--- src/rtl/seq_divider16_pkg.sv ---
// Shared ALU package: divider state encoding, datapath width and the
// quotient value reported for a zero divisor.
package seq_divider16_pkg;

  localparam int DIV_WIDTH = 16;

  localparam logic [DIV_WIDTH-1:0] DIV_ZERO_QUOTIENT = '1;

  typedef enum logic [1:0] {
    ST_IDLE = 2'd0,
    ST_RUN  = 2'd1,
    ST_DONE = 2'd2
  } div_state_e;

endpackage

--- src/rtl/seq_divider16_div_step.sv ---
// One restoring-division step: WIDTH+1-bit trial subtraction built as a ripple
// of full-adder cells (inverted divisor, carry-in 1), plus the quotient bit.
module seq_divider16_div_step #(
  parameter int WIDTH = 16
) (
  input  logic [WIDTH:0]   i_partial,
  input  logic [WIDTH-1:0] i_divisor,
  output logic [WIDTH:0]   o_trial,
  output logic             o_q_bit
);

  logic [WIDTH:0] w_b;
  logic [WIDTH:0] w_carry;

  assign w_b        = ~{1'b0, i_divisor};
  assign w_carry[0] = 1'b1;

  for (genvar i = 0; i <= WIDTH; i++) begin : g_fa
    assign o_trial[i] = i_partial[i] ^ w_b[i] ^ w_carry[i];
    if (i < WIDTH) begin : g_carry
      assign w_carry[i+1] = (i_partial[i] & w_b[i]) |
                            (w_carry[i] & (i_partial[i] ^ w_b[i]));
    end
  end

  // A clear sign bit means the trial difference is non-negative.
  assign o_q_bit = ~o_trial[WIDTH];

endmodule

--- src/rtl/seq_divider16.sv ---
// Sequential restoring unsigned divider: one quotient bit per clock, with a
// one-cycle done pulse and a divide-by-zero short path straight to DONE.
module seq_divider16
  import seq_divider16_pkg::*;
#(
  parameter int WIDTH = DIV_WIDTH
) (
  input  logic             clk,
  input  logic             reset,
  input  logic             start,
  input  logic [WIDTH-1:0] dividend,
  input  logic [WIDTH-1:0] divisor,
  output logic             busy,
  output logic             done,
  output logic [WIDTH-1:0] quotient,
  output logic [WIDTH-1:0] remainder,
  output logic             div_by_zero
);

  localparam int CW = (WIDTH > 1) ? $clog2(WIDTH) : 1;

  div_state_e       r_state;
  div_state_e       w_next_state;
  logic [CW-1:0]    r_count;
  logic [WIDTH-1:0] r_q;
  logic [WIDTH-1:0] r_rem;
  logic [WIDTH-1:0] r_div;
  logic             r_dbz;

  logic             w_accept;
  logic             w_last;
  logic [WIDTH:0]   w_partial;
  logic [WIDTH:0]   w_trial;
  logic             w_q_bit;

  assign w_accept = (r_state == ST_IDLE) && start;
  assign w_last   = (r_count == CW'(WIDTH - 1));

  // The kept remainder is always below the divisor, so WIDTH bits hold it;
  // only the shifted value needs the extra bit.
  assign w_partial = {r_rem, r_q[WIDTH-1]};

  seq_divider16_div_step #(.WIDTH(WIDTH)) u_div_step (
    .i_partial (w_partial),
    .i_divisor (r_div),
    .o_trial   (w_trial),
    .o_q_bit   (w_q_bit)
  );

  always_ff @(posedge clk or posedge reset) begin
    if (reset) r_state <= ST_IDLE;
    else       r_state <= w_next_state;
  end

  // NOTE: defaulting every always_comb output first keeps the block latch-free.
  always_comb begin
    w_next_state = r_state;
    case (r_state)
      ST_IDLE: begin
        if (start) w_next_state = (divisor == '0) ? ST_DONE : ST_RUN;
      end
      ST_RUN:  begin
        if (w_last) w_next_state = ST_DONE;
      end
      ST_DONE: w_next_state = ST_IDLE;
      default: w_next_state = ST_IDLE;
    endcase
  end

  // NOTE: non-blocking assignments here so every register samples pre-edge values.
  always_ff @(posedge clk or posedge reset) begin
    if (reset) begin
      r_count <= '0;
      r_q     <= '0;
      r_rem   <= '0;
      r_div   <= '0;
      r_dbz   <= 1'b0;
    end else if (w_accept) begin
      r_count <= '0;
      r_div   <= divisor;
      if (divisor == '0) begin
        r_q   <= WIDTH'(DIV_ZERO_QUOTIENT);
        r_rem <= dividend;
        r_dbz <= 1'b1;
      end else begin
        r_q   <= dividend;
        r_rem <= '0;
        r_dbz <= 1'b0;
      end
    end else if (r_state == ST_RUN) begin
      r_count <= r_count + CW'(1);
      r_q     <= {r_q[WIDTH-2:0], w_q_bit};
      r_rem   <= w_q_bit ? w_trial[WIDTH-1:0] : w_partial[WIDTH-1:0];
    end
  end

  assign busy        = (r_state == ST_RUN);
  assign done        = (r_state == ST_DONE);
  assign quotient    = r_q;
  assign remainder   = r_rem;
  assign div_by_zero = r_dbz;

endmodule
--- config.mk ---
export PLATFORM = asap7
export DESIGN_NAME = seq_divider16
export DESIGN_NICKNAME = d
export VERILOG_FILES = /design/src/rtl/seq_divider16_pkg.sv /design/src/rtl/seq_divider16_div_step.sv /design/src/rtl/seq_divider16.sv
export SDC_FILE = /design/constraint.sdc
export NUM_CORES = 1
export LEC_CHECK = 0
export ABC_AREA = 1
export ABC_CLOCK_PERIOD_IN_PS = 1300
export BUFFER_PORTS_ARGS = -buffer_cell BUFx3_ASAP7_75t_R
export CAP_MARGIN = 15
export CORE_MARGIN = 1
export CORE_UTILIZATION = 50
export CORNER = WC
export CTS_BUF_LIST = BUFx8_ASAP7_75t_R
export CTS_CLUSTER_DIAMETER = 5
export DETAILED_ROUTE_END_ITERATION = 8
export GPL_ROUTABILITY_DRIVEN = 0
export GPL_TIMING_DRIVEN = 1
export PLACE_DENSITY = 0.76
export REMOVE_ABC_BUFFERS = 1
export SLEW_MARGIN = 20
export SYNTH_ARGS = -nofsm -noshare
export SYNTH_HDL_FRONTEND = slang
export SYNTH_SLANG_ARGS = --single-unit
--- constraint.sdc ---
# times in ps, capacitances in fF
create_clock -name clk -period 1300 [get_ports clk]
set_input_delay 260 -clock clk [delete_from_list [all_inputs] [get_ports clk]]
set_output_delay 260 -clock clk [all_outputs]
set_load 5 [all_outputs]
==> results of run 1 <==
==> cells by family after synthesis <==
group	share of synthesized area [%]
AOI/OAI and AO/OA	25.5
buffers and inverters	11.2
and+or+nand+nor	16.5
DFF	40.2
adders and majority gates	5.91
xor gates and xnor gates	0.619
other	0.0844
==> final cells by class <==
type / instances / area [µm²] / share of cell area [%]
Tie cell: 55 / 2.41 / 3.76
Tap cell: 74 / 2.16 / 3.38
Inverter: 80 / 3.57 / 5.59
Multi-Input combinational cell: 227 / 25.4 / 39.7
Clock buffer: 5 / 0.875 / 1.37
Clock inverter: 1 / 0.0875 / 0.137
Timing Repair Buffer: 88 / 8.60 / 13.5
Sequential cell: 55 / 20.8 / 32.6
==> flip-flops by register name, summed over array words and instances (netlist names) <==
register,cells
div_by_zero,1
remainder,16
quotient,16
r_count,4
r_state,2
r_div,16
==> path summary, 6_finish.rpt <==
check	cells after the start	to	start	slack, ps
worst max-delay path	35	remainder[14]	quotient[15]	4
min in group asynchronous	2	remainder[10]	reset	200
worst max register to register	35	remainder[14]	quotient[15]	4
max in group asynchronous	3	remainder[4]	reset	1018
worst min-delay path	1	div_by_zero	div_by_zero	83
worst min register to register	1	div_by_zero	div_by_zero	83
==> critical path, delay by kind of cell (launching register included) <==
kind	cells	cell delay, ps
adder cells (fa/ha/maj)	15	547
flip-flops	1	100
AND/OR/NAND/NOR	1	21
buffers and inverters	15	436
AO/OA/AOI/OAI	3	92
XOR/XNOR	1	61
==> per-layer routing <==
layer  vias to the layer above  share of wire, %  GRT usage (%)
M1                        1375                 -              -
M2                        1981                36           18.6
M3                         222                51           18.0
M4                          41               9.8           2.43
M5                           0               3.3           2.18
M6                           0                 0              0
M7                           -                 0              0
==> timing repair <==
action	4_1_cts	5_1_grt
gates resized for setup	4	6
endpoints found under the setup margin	16	17
setup buffers	4	2
pin swaps	4	5
==> power groups by stage <==
stage               sequential (µW)  combinational, µW  clock [µW]
finish                         90.0                251        22.5
global route                   91.6                264        24.1
floorplan                      88.0                194           0
global placement               90.4                232           0
detailed placement             91.0                235           0
CTS                            90.1                242        22.8
==> cells in the final DEF (no fill, tap or decap), types with 3 or more instances in the layout <==
| cell | count |
|---|---|
| AND2x2 | 19 |
| AND3x1 | 4 |
| AO21x1 | 28 |
| AO22x1 | 16 |
| AOI211x1 | 4 |
| AOI21x1 | 33 |
| AOI22x1 | 8 |
| BUFx10 | 3 |
| BUFx12f | 3 |
| BUFx2 | 10 |
| BUFx3 | 69 |
| BUFx6f | 3 |
| BUFx8 | 5 |
| DFFASRHQNx1 | 55 |
| FAx1 | 15 |
| INVx1 | 76 |
| INVx2 | 3 |
| NAND2x1 | 26 |
| NAND2x2 | 4 |
| NOR2x1 | 35 |
| OA21x2 | 15 |
| OAI21x1 | 8 |
| TIEHIx1 | 55 |
==> cells in the mapped netlist, drive strengths merged <==
cell type,count
AO32,2
OA21,15
DFFASRHQN,55
BUF,21
AOI22,8
AO22,16
AOI21,33
OR3,2
AO21,29
NAND3,1
NAND2,30
AND2,20
XOR2,2
INV,80
OAI22,1
AND3,5
TIEHI,1
AOI211,4
NOR2,36
OAI21,8
FA,15
==> metrics by stage <==
step | setup TNS (ps) | std cells | hold slack, ps | total power [µW] | util, %
2_1_floorplan | -527 | 417 | 80.4 | 282 | -
4_1_cts | -74.5 | 577 | 84.8 | 355 | 61.4
5_1_grt | -1196 | 585 | 87.2 | 380 | 63.0
3_3_place_gp | 0 | 567 | 83.5 | 322 | 59.9
6_report | 0 | 585 | 83.1 | 363 | 63.0
3_5_place_dp | -44.9 | 567 | 85.0 | 326 | 59.9
==> metrics, run 1 <==
number of fill cells 570; Synth Cell Area 51.8 µm²; arrival time of the worst setup path 1331 ps; IO Pins 70; Die W 12.2 µm; Setup WS post-layout 3.83 ps; Leak Pwr 0.593 µW; Synth Area per Inst 0.135 µm²; first-pass GRT wire length 1660 µm; PwrDens 5690 nW/µm²; finished layout cell area 63.9 µm²; share of cells above drive strength 1 27.8%; Final Hold Fails 0; Setup Skew 4.89 ps; CTS tree built; Skew-Pair Late Insertion Delay 71 ps; antenna diode count 0; grt total ovfl 0; Via density 6.19; Max-cap violations 0; NumNets Final 562; M3 layer wire length in the routed design 518 µm; DP HPWL 743 µm; CP required 1335 ps; Core Footprint 101 µm²; DRC errors left 0; Num Clock Sinks 55; crit path max fanout 22; Seq cells post-synth 55; DRT M2 WL 358 µm; kind of critical path reg2reg; Slew @ Worst Pin 241 ps; cell taking the most area after synthesis DFFASRHQNx1; routed len/inst 1.72 µm; Yosys warnings 1; combinational power share 69.0%; CP startpoint kind flop; cell-internal power 199 µW; Max VDD drop 2.90 mV; switching portion of total power 45.1%; Area contributors post-synth DFFASRHQNx1 40%, AOI21x1 7.4%, INVx1 6.5%; Hold Path Class reg2reg; Period minus WS final 1296 ps; Post-CTS Hold Buffers 0; Slew Limit Headroom 24.6%; clk buf depth 2; post-synthesis sequential area ratio 40.2%; largest net degree at the start of global routing 56; crit end category flop; fmax 772 MHz; Layout Area Growth over Synthesis 23.4%; setup violators final 0; slowest CP cell DFFASRHQNx1; Clock power frac 6.2%; status finished clean; crit share post-route 99.7%; antenna violation net count after detailed routing 0; Largest stage delay, worst path 100 ps; IO Port Bufs 69; Placed Area 60.7 µm²; TritonCTS buffer count 5; H-tree depth 2; FP Rows 37; final wirelength 1010 µm; M4 routed WL 99 µm; Final Max Slew Viols 0; Overall Global Routing Usage 8.45%; clk root buf BUFx8; Net Sw Power 164 µW; clock transition at the registers of the reported paths 27 ps; Synth top area share 40.2%; vias in the first global route 3540; Seq pwr share 24.8%; DR vias 3619; Pre-antenna DRT Iters 3; cell repeated most along the worst path FAx1; Mapped Cells 384; pre-CTS setup slack -6.24 ps; Synth cell types 29; RSZ-0062 raised after global routing yes; die area 148 µm²; DRT iter0 DRCs 76; Chip Height 12.2 µm; Initial Util 51.1%
Power figures use the tool's default switching activity.
==> run 2: changes to the inputs <==
==> constraint.sdc (replaced) <==
# times in ps, capacitances in fF
create_clock -name clk -period 1300 [get_ports clk]
set_input_delay 0 -clock clk [delete_from_list [all_inputs] [get_ports clk]]
set_output_delay 0 -clock clk [all_outputs]
set_load 5 [all_outputs]
==> run 2 against run 1 <==
  * Count of clock-buffer cells in the layout unchanged
  * Die area unchanged
  * Hold slack got worse by 83 ps
  * Worst setup slack improved by 1.7 ps
  * Critical path depth unchanged
  * Register-to-register slack improved by 2 ps
  * Flip-flop and latch count unchanged
  * Cell count increased by 8.4%
  * Final area increased by 5.6%
  * Largest cell class unchanged
==> metrics, run 2 (same netlist as run 1, synthesis figures left out) <==
Slew @ Worst Pin 239 ps; Skew-Pair Late Insertion Delay 71 ps; Finished Layout Cells 634; CTS tree built; commonest cells after routing, fill and taps aside 76 x INVx1, 69 x BUFx3, 59 x BUFx2; CP startpoint kind flop; Seq pwr share 24.6%; Chip Height 12.2 µm; RSZ-0062 raised after global routing yes; Initial Util 51.1%; cell repeated most along the worst path FAx1; Core Footprint 101 µm²; number of buffers and inverters on the critical path 15; clk root buf BUFx8; Slew Limit Headroom 25.4%; vias in the first global route 3819; die area 148 µm²; Leak Pwr 0.639 µW; Final Hold Fails 0; DR vias 3802; Pre-antenna DRT Iters 4; Max-cap violations 0; commonest non-fill, non-tap cell in the layout INVx1; DRC errors left 0; PwrDens 5410 nW/µm²; Num Clock Sinks 55; cell family with most CP delay adder cells; dpl cells 567; Levels on crit path 35; Setup Skew 4.61 ps; routed len/inst 1.65 µm; Design Power 365 µW; IO Pins 70; setup violators final 0; fmax 773 MHz; IO Port Bufs 69; switching portion of total power 45.0%; Via density 6.00; Hold Path Class in2reg; Max VDD drop 2.90 mV; H-tree depth 2; Layout Area Growth over Synthesis 30.3%; CP required 1335 ps; first-pass GRT wire length 1750 µm; antenna diode count 0; grt total ovfl 0; Net Sw Power 165 µW; status finished clean; Final Max Slew Viols 0; Hold Path Stages 4; antenna violation net count after detailed routing 0; cell-internal power 200 µW; clk buf depth 2; Period minus WS final 1294 ps; TritonCTS buffer count 5; NumNets Final 611; Largest stage delay, worst path 101 ps; crit end category flop; share of cells above drive strength 1 34.1%; crit share post-route 99.6%; arrival time of the worst setup path 1329 ps; FP Rows 37; pre-CTS setup slack -6.24 ps; slowest CP cell DFFASRHQNx1; crit path max fanout 22; DRT iter0 DRCs 74; DP HPWL 743 µm; Overall Global Routing Usage 8.84%; largest net degree at the start of global routing 56; clock transition at the registers of the reported paths 29 ps; Setup WS post-layout 5.54 ps; Clock power frac 6.2%; combinational power share 69.2%; Die W 12.2 µm; kind of critical path reg2reg; final wirelength 1050 µm; R2R cell count 35; Hold WS 0.167 ps
==> run 2: cell types whose count changed in the layout (fill, tap and decap cells not counted), sizes merged <==
| cell | previous run | this run |
|---|---|---|
| BUF | 93 | 142 |
==> run 2: power by group through the flow <==
| stage | Clock [µW] | Sequential, µW | Combinational [µW] |
|---|---|---|---|
| 3_5_place_dp | 0 | 91.0 | 235 |
| 5_1_grt | 24.1 | 91.6 | 266 |
| 4_1_cts | 22.8 | 90.1 | 244 |
| 3_3_place_gp | 0 | 90.4 | 232 |
| 2_1_floorplan | 0 | 88.0 | 194 |
| 6_report | 22.5 | 90.0 | 253 |
==> run 2: stage by stage <==
| stage | utilization [%] | setup TNS, ps | area, µm² |
|---|---|---|---|
| 2_1_floorplan | - | -527 | 51.9 |
| 3_3_place_gp | 59.9 | 0 | 60.7 |
| 3_5_place_dp | 59.9 | -44.9 | 60.7 |
| 4_1_cts | 64.7 | -74.5 | 65.7 |
| 5_1_grt | 66.5 | -1114 | 67.5 |
| 6_report | 66.5 | 0 | 67.5 |
==> run 2: timing repair <==
item | CTS | global route
pin swaps | 4 | 5
setup endpoints to repair | 16 | 17
setup buffers | 4 | 2
hold endpoints to repair | 97 | 12
gates resized for setup | 4 | 6
hold buffers | 47 | 2
==> run 2: layout make-up <==
cell class	count	area, µm²
fillers	541	33.9
flip-flops and latches	55	20.8
inverters	80	3.57
clock inverters	1	0.0875
clock buffers	5	0.875
tie cells	55	2.41
repair buffers	137	12.2
well taps	74	2.16
multi-input cells	227	25.4
==> run 2: worst paths after layout <==
kind                               from            end  slack [ps]
max in group asynchronous         reset   remainder[4]        1196
hold / removal              dividend[4]    quotient[4]         0.2
setup / recovery           quotient[15]  remainder[14]           6
hold reg to reg             div_by_zero    div_by_zero          83
min in group asynchronous         reset  remainder[10]          20
setup reg to reg           quotient[15]  remainder[14]           6
==> run 2: layer usage <==
| layer | GRT usage [%] | routed length [µm] |
|---|---|---|
| M6 | 0 | 0 |
| M5 | 2.05 | 32 |
| M4 | 2.51 | 103 |
| M7 | 0 | 0 |
| M3 | 19.5 | 549 |
| M2 | 18.9 | 362 |
==> run 2: worst register-to-register path: cells and delay by family, from the launching register on <==
kind                       cells  stage delay (ps)
AOI/OAI and AO/OA              3               94
xor gates and xnor gates       1               61
adders and majority gates     15              548
buffers and inverters         15              436
DFF                            1              101
and+or+nand+nor                1               20
==> run 3: changes to the inputs <==
--- a/config.mk
+++ b/config.mk
@@ -17,6 +17,7 @@
 export DETAILED_ROUTE_END_ITERATION = 8
 export GPL_ROUTABILITY_DRIVEN = 0
 export GPL_TIMING_DRIVEN = 1
+export MAX_ROUTING_LAYER = M5
 export PLACE_DENSITY = 0.76
 export REMOVE_ABC_BUFFERS = 1
 export SLEW_MARGIN = 20
==> constraint.sdc (replaced) <==
# times in ps, capacitances in fF
create_clock -name clk -period 1300 [get_ports clk]
set_input_delay 130 -clock clk [delete_from_list [all_inputs] [get_ports clk]]
set_output_delay 130 -clock clk [all_outputs]
set_load 5 [all_outputs]
==> run 3 against run 2 <==
  * The flow now finishes with violations (setup timing)
  * Critical path depth unchanged
  * Flip-flop and latch count unchanged
  * Sequential share of layout area grew 1.8 points
  * Highest routed layer unchanged
  * Die area stayed put
==> metrics, run 3 (same netlist as run 1, synthesis figures left out) <==
GRT M2 Usage 19.2%; Num Clock Sinks 55; RSZ-0062 raised after global routing yes; Period minus WS final 1305 ps; M4 routed WL 83 µm; CTS tree built; DP HPWL 738 µm; Slew Limit Headroom 25.7%; Via density 6.15; slowest CP cell DFFASRHQNx1; Skew-Pair Late Insertion Delay 71 ps; grt total ovfl 0; die area 148 µm²; M3 global-route usage 18.4%; CP required 1345 ps; Leak Pwr 0.590 µW; Core Footprint 101 µm²; arrival time of the worst setup path 1350 ps; finished layout cell area 63.8 µm²; PwrDens 5690 nW/µm²; Setup Skew 4.97 ps; Max-cap violations 0; Slew @ Worst Pin 238 ps; Setup WS post-layout -5.17 ps; Largest stage delay, worst path 102 ps; Design Power 363 µW; Layout Area Growth over Synthesis 23.2%; DR vias 3606; Overall Global Routing Usage 11.2%; Final Max Slew Viols 0; Max VDD drop 2.28 mV; CP startpoint kind flop; commonest non-fill, non-tap cell in the layout INVx1; Hold WS 66.1 ps; clock transition at the registers of the reported paths 28 ps; Pre-antenna DRT Iters 3; final wirelength 1000 µm; Initial Util 51.1%; Placed Area 60.7 µm²; global routing's busiest layer M2; routed len/inst 1.71 µm; share of cells above drive strength 1 27.5%; grt M4 use 1.84%; DRT M2 WL 371 µm; commonest cells after routing, fill and taps aside 77 x INVx1, 70 x BUFx3, 55 x DFFASRHQNx1, 55 x TIEHIx1, 34 x NOR2x1; vias in the first global route 3514; M3 layer wire length in the routed design 511 µm; crit end category flop; TritonCTS buffer count 5; failing checks setup timing; cell repeated most along the worst path FAx1; Hold Path Class in2async; IO Pins 70; kind of critical path reg2reg; IO Port Bufs 69; status complete, but fails checks; pre-CTS setup slack -0.968 ps; Die W 12.2 µm; largest net degree at the start of global routing 56; fmax 766 MHz; Final Hold Fails 0; antenna diode count 0; crit share post-route 100%; antenna violation net count after detailed routing 0; crit path max fanout 11; H-tree depth 2; FP Rows 37; Post-CTS Hold Buffers 0; setup violators final 10; DRT iter0 DRCs 105; NumNets Final 561; Chip Height 12.2 µm; clk root buf BUFx8; DRC errors left 0; clk buf depth 2; first-pass GRT wire length 1660 µm
[run 3: cell count changes in the layout (fill, tap and decap cells not counted), moves of 2 or more]
| cell | before | now |
|---|---|---|
| BUFx2 | 59 | 8 |
| INVx3 | 1 | 3 |
| NAND2x2 | 4 | 2 |
| NAND2x1 | 26 | 28 |
[run 3: worst paths after layout]
kind | from | to | slack [ps] | cells after the start
setup / recovery | quotient[15] | remainder[1] | -5 | 35
hold / removal | reset | quotient[10] | 66 | 2
setup reg to reg | quotient[15] | remainder[1] | -5 | 35
hold reg to reg | div_by_zero | div_by_zero | 83 | 1
max in group asynchronous | reset | remainder[5] | 1160 | 3
min in group clk | div_by_zero | div_by_zero | 83 | 1
[run 3: layout make-up]
cell class | instances | area (µm²)
Timing Repair Buffer | 87 | 8.49
Tap cell | 74 | 2.16
Tie cell | 55 | 2.41
Sequential cell | 55 | 20.8
Fill cell | 552 | 37.6
Clock buffer | 5 | 0.875
Inverter | 80 | 3.57
Clock inverter | 3 | 0.190
Multi-Input combinational cell | 227 | 25.3
[run 3: what timing repair did]
action	4_1_cts	5_1_grt
setup buffers	4	0
endpoints found under the setup margin	16	17
pin swaps	4	3
endpoints found under the hold margin	0	0
cloned	1	0
gates resized for setup	8	1
[run 3: critical path, delay by kind of cell, from the launching register on]
| family | cells | cell delay, ps |
|---|---|---|
| fa+ha+maj | 15 | 550 |
| buf+inv | 15 | 444 |
| flops | 1 | 102 |
| xor+xnor | 1 | 78 |
| compound gates | 2 | 60 |
| simple gates | 2 | 41 |
[run 3: report_power, final]
| group | switching, µW | leakage [µW] | total (µW) | internal, µW |
|---|---|---|---|---|
| combinational | 131 | 0.436 | 250 | 118 |
| sequential | 19.6 | 0.135 | 90.1 | 70.4 |
| clock | 12.3 | 0.0190 | 23.3 | 10.9 |
[run 3: through the flow]
stage | utilization (%) | setup TNS, ps | instances
after CTS | 61.7 | -81.8 | 580
final | 62.9 | -24.5 | 586
after global placement | 59.9 | 0 | 567
after global routing | 62.9 | -1197 | 586
after floorplan | - | -527 | 417
after detailed placement | 59.9 | -4.67 | 567
[run 3: per-layer routing]
metal | share of wire [%] | up-vias
M1 | - | 1375
M2 | 37 | 1991
M3 | 51 | 201
M4 | 8.3 | 39
M5 | 3.5 | 0
M6 | 0 | 0
M7 | 0 | -
